<file path="src/rtl/fact_ctrl.sv">
// ---------------------------------------------------------------------------
// fact_ctrl
//   Control FSM for the factorial datapath. Accepts an operand from the host
//   over a ready/valid handshake and sequences the datapath init/done strobes.
//   It watches the datapath busy flag, captures the final product and returns
//   it to the host over a second ready/valid handshake, with an error flag
//   for overflow (n > MAX_N) or a stuck datapath (timeout).
//
// Parameters
//   SIZE    : operand/result width, must match the datapath
//   MAX_N   : largest operand whose factorial fits in SIZE bits
//   TIMEOUT : maximum number of cycles spent in RUN before aborting
//
// Ports
//   clk        : rising-edge clock
//   rst_n      : synchronous active-low reset
//   in_valid   : host presents an operand
//   in_n       : operand n
//   in_ready   : block can accept an operand
//   out_valid  : result available
//   out_result : n!, or 0 on error
//   out_err    : overflow or timeout
//   out_ready  : host accepts the result
//   dp_n       : operand to the datapath (latched n)
//   dp_init    : one-cycle load strobe to the datapath
//   dp_done    : one-cycle strobe, datapath drives dp_result while high
//   dp_proceed : datapath busy flag (registered in the datapath)
//   dp_result  : datapath result, valid only while dp_done is high
// ---------------------------------------------------------------------------
module fact_ctrl #(
  parameter int SIZE    = 8,
  parameter int MAX_N   = 5,
  parameter int TIMEOUT = 300
) (
  input  logic            clk,
  input  logic            rst_n,
  input  logic            in_valid,
  input  logic [SIZE-1:0] in_n,
  output logic            in_ready,
  output logic            out_valid,
  output logic [SIZE-1:0] out_result,
  output logic            out_err,
  input  logic            out_ready,
  output logic [SIZE-1:0] dp_n,
  output logic            dp_init,
  output logic            dp_done,
  input  logic            dp_proceed,
  input  logic [SIZE-1:0] dp_result
);

  localparam int WCNT_W = $clog2(TIMEOUT + 1);

  typedef enum logic [2:0] {
    FLUSH   = 3'd0,
    IDLE    = 3'd1,
    INIT    = 3'd2,
    RUN     = 3'd3,
    CAPTURE = 3'd4,
    DONE    = 3'd5,
    OUT     = 3'd6
  } state_e;

  state_e            state_q, state_d;
  logic [SIZE-1:0]   n_q, n_d;
  logic [WCNT_W-1:0] wcnt_q, wcnt_d;
  logic              to_q, to_d;
  logic [SIZE-1:0]   out_result_q, out_result_d;
  logic              out_err_q, out_err_d;
  logic              in_ready_q, in_ready_d;
  logic              out_valid_q, out_valid_d;
  logic              dp_init_q, dp_init_d;
  logic              dp_done_q, dp_done_d;

  // All outputs are registered so that reset forces every strobe low at the
  // reset edge, independent of which state the FSM lands in.
  always_ff @(posedge clk) begin
    if (!rst_n) begin
      state_q      <= FLUSH;
      n_q          <= '0;
      wcnt_q       <= '0;
      to_q         <= 1'b0;
      out_result_q <= '0;
      out_err_q    <= 1'b0;
      in_ready_q   <= 1'b0;
      out_valid_q  <= 1'b0;
      dp_init_q    <= 1'b0;
      dp_done_q    <= 1'b0;
    end else begin
      state_q      <= state_d;
      n_q          <= n_d;
      wcnt_q       <= wcnt_d;
      to_q         <= to_d;
      out_result_q <= out_result_d;
      out_err_q    <= out_err_d;
      in_ready_q   <= in_ready_d;
      out_valid_q  <= out_valid_d;
      dp_init_q    <= dp_init_d;
      dp_done_q    <= dp_done_d;
    end
  end

  // Next-state logic, plus the operand latch, RUN wait counter and the
  // timeout flag that tells DONE not to overwrite the error result.
  always_comb begin
    state_d = state_q;
    n_d     = n_q;
    wcnt_d  = wcnt_q;
    to_d    = to_q;
    unique case (state_q)
      FLUSH: begin
        // First FLUSH cycle raises dp_done; the second one moves on.
        if (dp_done_q) state_d = IDLE;
      end
      IDLE: begin
        if (in_valid) begin
          n_d  = in_n;
          to_d = 1'b0;
          if (in_n > SIZE'(MAX_N))   state_d = OUT;
          else if (in_n <= SIZE'(1)) state_d = OUT;
          else                       state_d = INIT;
        end
      end
      INIT: begin
        state_d = RUN;
        wcnt_d  = '0;
      end
      RUN: begin
        wcnt_d = wcnt_q + WCNT_W'(1);
        // The busy flag is ignored for two cycles: it may still show the
        // value it had before the init strobe reached the datapath.
        if (!dp_proceed && (wcnt_q >= WCNT_W'(2))) begin
          state_d = CAPTURE;
        end else if (wcnt_q == WCNT_W'(TIMEOUT - 1)) begin
          to_d    = 1'b1;
          state_d = DONE;
        end
      end
      CAPTURE: state_d = DONE;
      DONE:    state_d = OUT;
      OUT: begin
        if (out_ready) state_d = IDLE;
      end
      default: state_d = FLUSH;
    endcase
  end

  // Output logic: strobes decode the upcoming state so they line up with the
  // state register; result and error are loaded only at the points where a
  // job's outcome becomes known.
  always_comb begin
    in_ready_d   = (state_d == IDLE);
    out_valid_d  = (state_d == OUT);
    dp_init_d    = (state_d == INIT);
    dp_done_d    = (state_d == DONE) || ((state_q == FLUSH) && !dp_done_q);
    out_result_d = out_result_q;
    out_err_d    = out_err_q;
    if ((state_q == IDLE) && in_valid) begin
      if (in_n > SIZE'(MAX_N)) begin
        out_result_d = '0;
        out_err_d    = 1'b1;
      end else if (in_n <= SIZE'(1)) begin
        out_result_d = SIZE'(1);
        out_err_d    = 1'b0;
      end
    end else if ((state_q == RUN) && (state_d == DONE)) begin
      out_result_d = '0;
      out_err_d    = 1'b1;
    end else if ((state_q == DONE) && !to_q) begin
      out_result_d = dp_result;
      out_err_d    = 1'b0;
    end
  end

  assign in_ready   = in_ready_q;
  assign out_valid  = out_valid_q;
  assign out_result = out_result_q;
  assign out_err    = out_err_q;
  assign dp_n       = n_q;
  assign dp_init    = dp_init_q;
  assign dp_done    = dp_done_q;

endmodule

</file>
<file path="config.mk">
export PLATFORM = ihp-sg13g2
export DESIGN_NAME = fact_ctrl
export DESIGN_NICKNAME = d
export VERILOG_FILES = /design/src/rtl/fact_ctrl.sv
export SDC_FILE = /design/constraint.sdc
export NUM_CORES = 1
export LEC_CHECK = 0
export BUFFER_PORTS_ARGS = -buffer_cell sg13g2_buf_2
export CORE_ASPECT_RATIO = 1.25
export CORE_MARGIN = 25
export CORE_UTILIZATION = 40
export CTS_CLUSTER_SIZE = 5
export DETAILED_ROUTE_END_ITERATION = 10
export GPL_ROUTABILITY_DRIVEN = 1
export PLACE_DENSITY = 0.7
export SLEW_MARGIN = 0
export SYNTH_ARGS = -nofsm -noshare
export SYNTH_HDL_FRONTEND = slang
export SYNTH_SLANG_ARGS = --single-unit
</file>
<file path="constraint.sdc">
create_clock -name clk -period 1.59 [get_ports clk]
set_clock_uncertainty 0.15 [all_clocks]
set_input_delay 0.159 -clock clk [delete_from_list [all_inputs] [get_ports clk]]
set_output_delay 0.159 -clock clk [all_outputs]
set_load 0.005 [all_outputs]
</file>
Yosys cells after proc, flatten, opt, wreduce, memory -nomap -nowiden
Index checks and enable logic that the tools add are counted.
{"block": "word_totals", "ff_bits": 34, "input_bits": 21, "output_inout_bits": 21}
{"block": "op_classes", "addsub": 1, "n_lt_le_gt_ge": 3, "eq_ne": 15, "muxes": 23, "reduce_logical": 16}
{"op": "8-bit 2-to-1 mux", "n": 5}
{"op": "3-bit 2-to-1 mux", "n": 7}
{"op": "3-bit case mux with 7 select lines", "n": 1}
{"op": "9-bit case mux with 2 select lines", "n": 1}
{"op": "3-bit equality test (second input constant)", "n": 5}
{"op": "9-bit by 1-bit adder with 9-bit output (second input constant)", "n": 1}
{"op": "3-bit by 2-bit equality test with 1-bit output (second input constant)", "n": 3}
{"op": "9-bit equality test (second input constant)", "n": 1}
{"op": "9-bit by 2-bit greater-or-equal comparator with 1-bit output (second input constant)", "n": 1}
{"op": "8-bit by 3-bit > comparator with 1-bit output (second input constant)", "n": 1}
{"op": "8-bit by 1-bit less-or-equal comparator with 1-bit output (second input constant)", "n": 1}
{"op": "1-bit 2-to-1 mux", "n": 8}
{"op": "3-bit by 1-bit equality test with 1-bit output (second input constant)", "n": 2}
{"op": "2-bit inequality test (second input constant)", "n": 3}
{"op": "1-bit logical AND", "n": 5}
{"op": "2-bit AND reduction", "n": 2}
{"op": "4-bit AND reduction", "n": 1}
{"op": "2-bit nonzero test", "n": 2}
{"op": "1-bit zero test", "n": 3}
{"op": "3-bit zero test", "n": 1}
{"op": "3-bit inequality test (second input constant)", "n": 1}
{"op": "3-bit nonzero test", "n": 1}
{"op": "1-bit case mux with 2 select lines", "n": 1}
{"op": "1-bit logical OR", "n": 1}

Logic depth before layout (Yosys ltp)
Gate-level depths: netlist of run 1.
{"block": "logic_depth", "ltp_word": 9, "depth_mapped": 7, "mapped_depth_nobuf": 5}

Worst setup path before layout of run 1
Ideal clock, no wire load.
{"block": "synth_path", "path_type": "reg-to-reg", "from": "register wcnt_q[2]", "to": "register out_result_q[0], in the netlist out_result[0]", "setup_time_ns": 0.138, "arrival_ns": 1.044, "required_ns": 1.302, "slack_ns": 0.258, "path_stages_with_launch": 7, "path_buffers": 1, "period_less_slack_ns": 1.332, "path_cell_list": "dfrbpq_1 or4_1 nor4_2 nand2_2 a21o_1 buf_8 a221oi_1"}
{"block": "synth_between", "elab_chain_cells": 8, "word_cells_on_any_way": 12, "cone_classes": "order compare (1); eq/ne (2); mux (5); reduce/logical (4)"}
{"element": "start: declaration", "line_no": "65", "text": "logic [WCNT_W-1:0] wcnt_q, wcnt_d;"}
{"element": "start signal: assignment", "line_no": "91", "text": "wcnt_q <= wcnt_d;"}
{"element": "9-bit by 2-bit greater-or-equal comparator with 1-bit output / 9-bit equality test (equally long branches)", "line_no": "131, 133"}
{"element": "1-bit logical AND / 3-bit 2-to-1 mux (equally long branches)", "line_no": "131, 133"}
{"element": "3-bit 2-to-1 mux *", "line_no": "131", "text": "if (!dp_proceed && (wcnt_q >= WCNT_W'(2))) begin"}
{"element": "3-bit case mux with 7 select lines *", "line_no": "109", "text": "unique case (state_q)"}
{"element": "3-bit equality test *", "line_no": "165", "text": "end else if ((state_q == RUN) && (state_d == DONE)) begin"}
{"element": "1-bit logical AND *", "line_no": "165"}
{"element": "3-bit nonzero test (no source line) / 8-bit 2-to-1 mux (equally long branches)"}
{"element": "2-bit AND reduction (no source line) / 8-bit 2-to-1 mux (equally long branches)"}
{"element": "end signal: assignment", "line_no": "93", "text": "out_result_q <= out_result_d;"}
{"element": "end: declaration", "line_no": "67", "text": "logic [SIZE-1:0] out_result_q, out_result_d;"}
Mark *: on every way between the ends. The rest lies on a longest branch, timed or not.
A chain may end at the register's enable or synchronous reset.

Final worst setup path of run 1
{"block": "layout_path", "from": "register wcnt_q[4]", "to": "register out_result_q[1], in the netlist out_result[1]"}
Same word-level chain as after synthesis.

==> results of run 1 <==
==> state kept, by name (all words and copies together) (netlist names) <==
name        flops
out_result      8
dp_n            8
dp_init         1
out_err         1
in_ready        1
to_q            1
dp_done         1
wcnt_q          9
state_q         3
out_valid       1
==> power by group through the flow <==
| stage | clock network [µW] | logic [µW] | registers, µW |
|---|---|---|---|
| 6_report | 433 | 451 | 1360 |
| 5_1_grt | 492 | 504 | 1370 |
| 4_1_cts | 443 | 452 | 1360 |
| 3_5_place_dp | 0 | 437 | 1380 |
| 3_3_place_gp | 0 | 438 | 1370 |
| 2_1_floorplan | 0 | 318 | 1360 |
==> critical path, cell delays in order (launching register included) <==
cell	delay (ns)
dfrbpq_1	0.21
or4_1	0.24
nor4_2	0.23
nand2_2	0.12
a21o_2	0.23
mux2_1	0.16
==> final timing paths <==
kind,slack (ns),depth (start not counted),endpoint
max,0.13,5,out_result[1]
min,0.04,3,out_result[2]
max reg2reg,0.13,5,out_result[1]
min reg2reg,0.15,2,dp_n[3]
==> final cells by class <==
class                   instances  area (µm²)  share of cell area
flip-flops and latches         34        1670               0.406
multi-input cells             139        1390               0.339
repair buffers                 62         606               0.148
tie cells                      34         247              0.0602
clock buffers                   9         131              0.0319
clock inverters                 6        32.7             0.00796
inverters                       5        27.2             0.00664
==> logic make-up (layout without fill, tap and decap cells) <==
family                    Yosys count  count (layout)  share of synthesized area
and+or+nand+nor                    89              89                      0.252
other                               1              34                    0.00228
muxes                               7               7                     0.0399
buffers and inverters              13              82                     0.0382
DFF                                34              34                      0.523
xor gates and xnor gates            8               8                     0.0365
AOI/OAI and AO/OA                  35              35                      0.108
==> per-stage QoR <==
step	area, µm²	worst slack [ns]	power (µW)	std cells
2_1_floorplan	3420	0.258	1680	220
5_1_grt	4100	0.0272	2370	289
3_5_place_dp	3790	0.122	1810	265
3_3_place_gp	3790	0.165	1810	265
6_report	4100	0.132	2240	289
4_1_cts	4100	0.0669	2260	289
==> cells in the final DEF, fill, tap and decap left out, types with 4 or more instances in the layout <==
| cell | n |
|---|---|
| tiehi | 34 |
| buf_4 | 9 |
| nand2_1 | 23 |
| dlygate4sd3_1 | 9 |
| xor2_1 | 5 |
| nor4_1 | 4 |
| dfrbpq_1 | 34 |
| nor2b_1 | 5 |
| and2_1 | 17 |
| buf_1 | 12 |
| buf_2 | 41 |
| o21ai_1 | 10 |
| nand2b_1 | 5 |
| mux2_1 | 7 |
| inv_1 | 11 |
| nor2_1 | 13 |
| a21oi_1 | 17 |
==> metal layers <==
layer	wire length (µm)	GRT usage
Metal4	103	0
Metal2	3660	0.130
Metal3	2340	0.0623
Metal5	0	0
==> repair_timing <==
item / CTS / global route
hold buffers: 9 / 0
endpoints found under the hold margin: 9 / 0
setup endpoints to repair: 0 / 8
resized for setup: 0 / 1
==> metrics.cfg, run 1 <==
[power]
power.switching_uw=490
power_frac_comb=0.201
internal_power_uw=1750
netSwitchingFraction=0.218
clkPwrFrac=0.193
p_leak_uw=0.247
seq_power_share=0.606
pwr_density_cell_mw_per_mm2=547
vdd_drop_max_mv=6.78

[setup_path]
critPathLaunchType=register
crit_fanout=8
worstPathArrival_ns=1.41
crit_start=wcnt_q[4]
crit_type=reg -> reg
cp-end-kind=register
critPathRequiredTime_ns=1.54
reg2reg_from=wcnt_q[4]

[detailed_routing]
drc_errors=0
firstDrtPassIters=4
route.vias.total=1479
ant_nets=0
wirelength_um=6110
viasPerCell=5.12
drtIter0Drc=71
wl_per_cell_um=21.1

[sta]
tightest_slew_ns=0.380
fin_crit_ns=1.46
setup_viol=0
drv_fanout=0
worst_slew_margin_rel=0.848
fmax_mhz=686
timing.final.crit_share=0.917
fin_tns_setup_ns=0
rsz0062_at_grt=no
final_max_slew_viol_count=0
hold_viol=0
hold_ws_ns=0.0392

[floorplan]
dieArea_mm2=0.0194
initial_utilization=0.409
ioPinCount=42
nWellTaps=0
fp-row-count=26
die_w_um=130
core-area_mm2=0.00778
fp.dieH_um=150

[logic_synthesis]
yosysMostFrequentCell=dfrbpq_1
yosys.area.top_type=dfrbpq_1
syn_inst=187
synth_ff_type=dfrbpq_1
synth_top_area_share=0.523
synth_area_leaders=dfrbpq_1 (52%), nand2_1 (5.2%), a21oi_1 (4.8%)
syn_avg_cell_area_um2=17.0
synth-warning-count=1
ys_seq_area_frac=0.523
synth_seq_cells=34
ys_top_cells_by_count=dfrbpq_1 (34), nand2_1 (23), a21oi_1 (17), and2_1 (17), nor2_1 (13)
yosysUniqueCellTypes=32
synth_area_mm2=0.00318

[grt]
grt_pass1_vias=1561
grt_pass1_wl_um=9750
grt_start_max_net_pins=9
globalRoute.totalOverflow=0
grt_usage=0.0457
antenna_found_initial=0

[clock_tree]
numCtsBuffers=9
cts_max_path_buffers=2
root_buffer=buf_4
h-tree-depth=3
clock-sinks=34
insertion_delay_ns=0.22
cts_setup_buffers=0
cts_tree=built
clkTransAtPathRegs_ns=0.04

[cells_and_area]
area_growth_pct=28.8
post-route-util=0.527
fin_nets=306
n_fill_cell=461
drive_gt1_frac=0.187
antenna_cells=0

[placement]
port_buffers=41
dp_hpwl_um=4770
gp_congestion=0.494

[status]
outcome=complete, no violations

[run]
drv_cap=0

[hold_path]
min_path_type=in -> reg
hp-start=dp_result[2]

Power figures use the tool's default switching activity.
==> run 2: changes to the inputs <==
Settings changed: PLACE_DENSITY 0.7 to 0.61.
==> run 2 against run 1 <==
Compared with the run above:
- register-to-register slack hardly changed
- sequential power is essentially flat
- routed wire length down 2.2%
- cell area is the same
- utilization stayed put
- combinational power fell by 0.9%
- critical path depth is 2 higher
- via count shrank 1.1%
- worst hold slack got worse by 0.0045 ns
- die area unchanged
- sequential cell count stayed put
- sequential share of layout area unchanged
- critical endpoint is now out_result[2]
==> metrics.cfg, run 2 (synthesis results as in run 1) <==
[cells_and_area]
n_fill_cell=470  ; was 461
layout_common_cells=buf_2 (42), dfrbpq_1 (34), tiehi (34)  ; was buf_2 (41), dfrbpq_1 (34), tiehi (34)
largest_reg_flops=9  ; unchanged
area_growth_pct=28.8  ; unchanged
multi_input_area_mm2=0.00139  ; about the same
final_common_cell=buf_2  ; unchanged
final_area_mm2=0.00410  ; unchanged
fin_nets=306  ; unchanged
antenna_cells=0  ; unchanged
register_area_mm2=0.00167  ; unchanged
drive_gt1_frac=0.187  ; unchanged
regMostFlops=wcnt_q  ; unchanged

[floorplan]
ioPinCount=42  ; unchanged
fp.dieH_um=150  ; unchanged
nWellTaps=0  ; unchanged
die_w_um=130  ; unchanged
fp-row-count=26  ; unchanged
initial_utilization=0.409  ; unchanged
core-area_mm2=0.00778  ; unchanged
dieArea_mm2=0.0194  ; unchanged

[sta]
hold_viol=0  ; unchanged
rsz0062_at_grt=no  ; unchanged
final_max_slew_viol_count=0  ; unchanged
drv_fanout=0  ; unchanged
tightest_slew_ns=0.301  ; was 0.380 ns
fin_ws_ns=0.0788  ; was 0.132 ns
setup_viol=0  ; unchanged
fin_tns_setup_ns=0  ; unchanged
worst_slew_margin_rel=0.880  ; was 0.848
timing.final.crit_share=0.950  ; was 0.917
fmax_mhz=662  ; was 686 MHz
fin_crit_ns=1.51  ; was 1.46 ns

[hold_path]
min_path_type=in -> reg  ; unchanged

[detailed_routing]
ant_nets=0  ; unchanged
wl_metal4_um=7  ; was 103 µm
firstDrtPassIters=4  ; unchanged
wl_per_cell_um=20.7  ; was 21.1 µm
drtIter0Drc=62  ; was 71
route.vias.total=1462  ; was 1479
wl_metal2_um=3580  ; was 3660 µm
wirelength_um=5970  ; was 6110 µm
viasPerCell=5.06  ; was 5.12
drc_errors=0  ; unchanged
wl_metal3_um=2380  ; was 2340 µm

[clock_tree]
root_buffer=buf_4  ; unchanged
h-tree-depth=3  ; unchanged
clkTransAtPathRegs_ns=0.04  ; about the same
cts_tree=built  ; unchanged
insertion_delay_ns=0.23  ; was 0.22 ns
cts_setup_buffers=0  ; unchanged
numCtsBuffers=9  ; unchanged
cts_max_path_buffers=2  ; unchanged
clock-sinks=34  ; unchanged

[setup_path]
critPathLaunchType=input pin  ; was register
worstPathArrival_ns=1.47  ; was 1.41 ns
critPathRequiredTime_ns=1.55  ; was 1.54 ns
critPathBufInv=2  ; was 0
cp_cell_sequence=dlygate4sd3_1, buf_2, nor4_1, nand2_1, nor2_1, a21o_1, mux2_1  ; was or4_1, nor4_2, nand2_2, a21o_2, mux2_1
crit_type=in -> reg  ; was reg -> reg
crit_family=simple AND/OR/NAND/NOR gates  ; unchanged
crit_fanout=8  ; unchanged
crit_path_top_delay_cell=dlygate4sd3_1  ; was or4_1
cpPeakStageDelay_ns=0.36  ; was 0.24 ns
cp-end-kind=register  ; unchanged

[power]
p_leak_uw=0.246  ; was 0.247 µW
pwr_density_cell_mw_per_mm2=545  ; was 547 mW/mm²
vdd_drop_max_mv=2.64  ; was 6.78 mV

[grt]
grt_pass1_wl_um=9300  ; was 9750 µm
grt_usage=0.0438  ; was 0.0457
antenna_found_initial=0  ; unchanged
grt_pass1_vias=1537  ; was 1561
grt_start_max_net_pins=9  ; unchanged
globalRoute.totalOverflow=0  ; unchanged

[placement]
dp_slack_ns=0.123  ; was 0.122 ns
gp_congestion=0.470  ; was 0.494
port_buffers=41  ; unchanged
dpl-instance-area_mm2=0.00379  ; about the same
dp_hpwl_um=4690  ; was 4770 µm

[status]
outcome=complete, no violations  ; unchanged

[run]
drv_cap=0  ; unchanged

run 2: cell types whose count changed in the layout (fill, tap and decap cells not counted):
cell	previous run	this run
a21o_1	3	4
a21o_2	1	0
buf_1	12	11
buf_2	41	42
run 2: final timing paths:
| path | slack (ns) | cells past startpoint | start | to |
|---|---|---|---|---|
| min | 0.03 | 3 | dp_result[6] | out_result[6] |
| max reg2reg | 0.12 | 5 | wcnt_q[4] | out_result[2] |
| max | 0.08 | 7 | in_n[7] | out_result[2] |
| min reg2reg | 0.14 | 2 | to_q | to_q |
run 2: layout make-up:
cell class / instances / share of cell area
Clock buffer: 9 / 0.0319
Clock inverter: 6 / 0.00796
Inverter: 5 / 0.00664
Multi-Input combinational cell: 139 / 0.339
Sequential cell: 34 / 0.406
Tie cell: 34 / 0.0602
Timing Repair Buffer: 62 / 0.148
run 2: worst min-delay path, cell delays in order:
cell    delay, ns
buf_2        0.06
and2_1       0.06
mux2_1       0.10
run 2: where the power goes:
group / internal (µW) / switching, µW / total [µW]
clock: 218 / 208 / 427
combinational: 221 / 226 / 447
sequential: 1320 / 44.2 / 1360
run 2: routing by layer:
metal   up-vias  track usage  share of wire
Metal4        0            0         0.0012
Metal5        -            0              0
Metal2      630        0.121           0.60
Metal1      828            -              -
Metal3        4       0.0625           0.40
run 2: timing repair:
item / CTS / global route
hold buffers: 9 / 0
hold endpoints to repair: 9 / 0
gates resized for setup: 0 / 0
run 2: per-stage QoR:
stage          power, µW  cells  hold slack [ns]  utilization
3_5_place_dp        1820    265            0.130        0.487
5_1_grt             2350    289           0.0117        0.527
2_1_floorplan       1680    220            0.111            -
4_1_cts             2260    289           0.0229        0.527
3_3_place_gp        1810    265            0.137        0.487
6_report            2230    289           0.0347        0.527
==> run 3: changes to the inputs <==
Settings changed: PLACE_DENSITY 0.61 to 0.64.
Clock period 1.59 ns to 1.3 ns, I/O delays scaled along.
==> run 3 against run 2 <==
Compared with the run above:
- the run now ends with setup timing unresolved
- setup slack got worse by 0.14 ns
- cell area rose by 8.7%
- sequential power rose by 22%
- first-iteration DRC count rose by 60%
- combinational power rose by 55%
- register-to-register slack got worse by 0.18 ns
- sequential share of layout area fell by 3.0 points
- via count rose by 9.8%
- utilization rose by 4.6 points
- final cell count rose by 10%
- worst hold slack got worse by 0.024 ns
- clock power rose by 24%
- critical path type is now reg -> reg
- critical endpoint is now out_result[0]
==> metrics.cfg, run 3 (synthesis results as in run 1) <==
[sta]
fmax_mhz=735
fin_crit_ns=1.36
final_max_slew_viol_count=0  ; unchanged
fin_tns_setup_ns=-0.322  ; was 0 ns
timing.final.crit_share=1.05
tightest_slew_ns=0.236  ; was 0.301 ns
fin_ws_ns=-0.0611  ; was 0.0788 ns
worst_slew_margin_rel=0.906  ; was 0.880
hold_viol=0  ; unchanged
setup_viol=8  ; was 0
rsz0062_at_grt=yes  ; was no
drv_fanout=0  ; unchanged

[cells_and_area]
final_area_mm2=0.00446  ; was 0.00410 mm²
antenna_cells=0  ; unchanged
largest_reg_flops=9  ; unchanged
drive_gt1_frac=0.245  ; was 0.187
final_common_cell=buf_2  ; unchanged
fin_cells=319  ; was 289
layout_common_cells=buf_2 (49), tiehi (34), buf_1 (28)  ; was buf_2 (42), dfrbpq_1 (34), tiehi (34)
register_area_mm2=0.00168  ; was 0.00167 mm²
regMostFlops=wcnt_q  ; unchanged
post-route-util=0.573  ; was 0.527
n_fill_cell=440  ; was 470
multi_input_area_mm2=0.00144  ; was 0.00139 mm²
area_growth_pct=40.0  ; was 28.8%
fin_nets=336  ; was 306

[floorplan]
die_w_um=130  ; unchanged
initial_utilization=0.409  ; unchanged
dieArea_mm2=0.0194  ; unchanged
core-area_mm2=0.00778  ; unchanged
ioPinCount=42  ; unchanged
fp.dieH_um=150  ; unchanged
fp-row-count=26  ; unchanged
nWellTaps=0  ; unchanged

[placement]
port_buffers=41  ; unchanged
dp.cells=285  ; was 265
dpl-instance-area_mm2=0.00397  ; was 0.00379 mm²
dp_hpwl_um=4980  ; was 4690 µm
gp_congestion=0.482  ; was 0.470

[clock_tree]
clkTransAtPathRegs_ns=0.04  ; about the same
numCtsBuffers=9  ; unchanged
root_buffer=buf_4  ; unchanged
clock-sinks=34  ; unchanged
h-tree-depth=3  ; unchanged
cts_max_path_buffers=2  ; unchanged
insertion_delay_ns=0.23  ; about the same
cts_tree=built  ; unchanged

[grt]
grt_pass1_vias=1674  ; was 1537
globalRoute.totalOverflow=0  ; unchanged
grt_pass1_wl_um=10300  ; was 9300 µm
grt_usage=0.0486  ; was 0.0438
grt_start_max_net_pins=9  ; unchanged
antenna_found_initial=0  ; unchanged

[hold_path]
min_path_type=in -> reg  ; unchanged

[detailed_routing]
wl_metal4_um=102  ; was 7 µm
route.vias.total=1605  ; was 1462
wl_metal3_um=2570  ; was 2380 µm
wl_per_cell_um=21.0  ; was 20.7 µm
ant_nets=0  ; unchanged
wl_metal2_um=4020  ; was 3580 µm
firstDrtPassIters=4  ; unchanged
wirelength_um=6690  ; was 5970 µm
viasPerCell=5.03  ; was 5.06
drtIter0Drc=99  ; was 62
drc_errors=0  ; unchanged

[status]
failed_checks=setup timing
outcome=finished, violations left  ; was complete, no violations

[run]
drv_cap=0  ; unchanged

[setup_path]
cp-end-kind=register  ; unchanged
critPathRequiredTime_ns=1.23  ; was 1.55 ns
critPathLaunchType=register  ; was input pin
cp_cell_sequence=or4_1, nor4_2, nand2_2, a21o_1, buf_8, a221oi_1  ; was dlygate4sd3_1, buf_2, nor4_1, nand2_1, nor2_1, a21o_1, mux2_1
crit_fanout=8  ; unchanged
worstPathArrival_ns=1.29  ; was 1.47 ns
crit_type=reg -> reg  ; was in -> reg
cpPeakStageDelay_ns=0.22  ; was 0.36 ns
crit_path_top_delay_cell=or4_1  ; was dlygate4sd3_1

[power]
p_total_uw=2880  ; was 2230 µW
pwr_density_cell_mw_per_mm2=645  ; was 545 mW/mm²
vdd_drop_max_mv=8.67  ; was 2.64 mV
p_leak_uw=0.230  ; was 0.246 µW

-- run 3: cell types whose count changed in the layout (fill, tap and decap cells not counted), moves of 2 or more --
cell           previous run  this run
dlygate4sd3_1             9        12
buf_8                     0         2
dfrbpq_2                  0         7
buf_1                    11        28
nor4_2                    1         3
nor4_1                    4         2
buf_2                    42        49
dfrbpq_1                 34        27
-- run 3: power breakdown --
part | total (µW) | switching (µW) | internal, µW
sequential | 1660 | 44.5 | 1610
combinational | 692 | 332 | 360
clock | 530 | 263 | 267
-- run 3: per-stage QoR --
step / setup WS [ns] / hold slack, ns
3_5_place_dp: -0.0217 / 0.142
3_3_place_gp: 0.0171 / 0.137
4_1_cts: -0.0390 / 0.000517
6_report: -0.0611 / 0.0106
5_1_grt: -0.0978 / 0.00258
2_1_floorplan: 0.00463 / 0.0816
-- run 3: layout make-up --
class                      count  share of cell area
sequential                    34               0.376
clock inverter                 6             0.00733
timing repair buffer          92               0.203
multi-input combinational    139               0.322
inverter                       5             0.00611
clock buffer                   9              0.0293
tie                           34              0.0554
-- run 3: final timing paths --
kind                 from            end  slack (ns)  cells after the start
max reg2reg     wcnt_q[6]  out_result[0]       -0.06                      6
max             wcnt_q[6]  out_result[0]       -0.06                      6
min reg2reg       dp_n[4]        dp_n[4]        0.15                      2
min          dp_result[5]  out_result[5]        0.01                      3
-- run 3: layer usage --
metal,up-vias,global-route usage,share of wire
Metal1,885,-,-
Metal2,691,0.133,0.60
Metal3,29,0.0698,0.38
Metal4,0,0,0.015
Metal5,-,0,0
-- run 3: worst max-delay path, delay by kind of cell, from the launching register on --
family / cells / cell delay [ns]
and+or+nand+nor: 3 / 0.53
AOI/OAI and AO/OA: 2 / 0.26
buffers and inverters: 1 / 0.09
DFF: 1 / 0.19
-- run 3: what timing repair did --
item,4_1_cts,5_1_grt
setup endpoints to repair,9,21
hold endpoints to repair,11,2
setup buffers,0,7
gates resized for setup,0,19
pin swaps,0,12
hold buffers,10,2
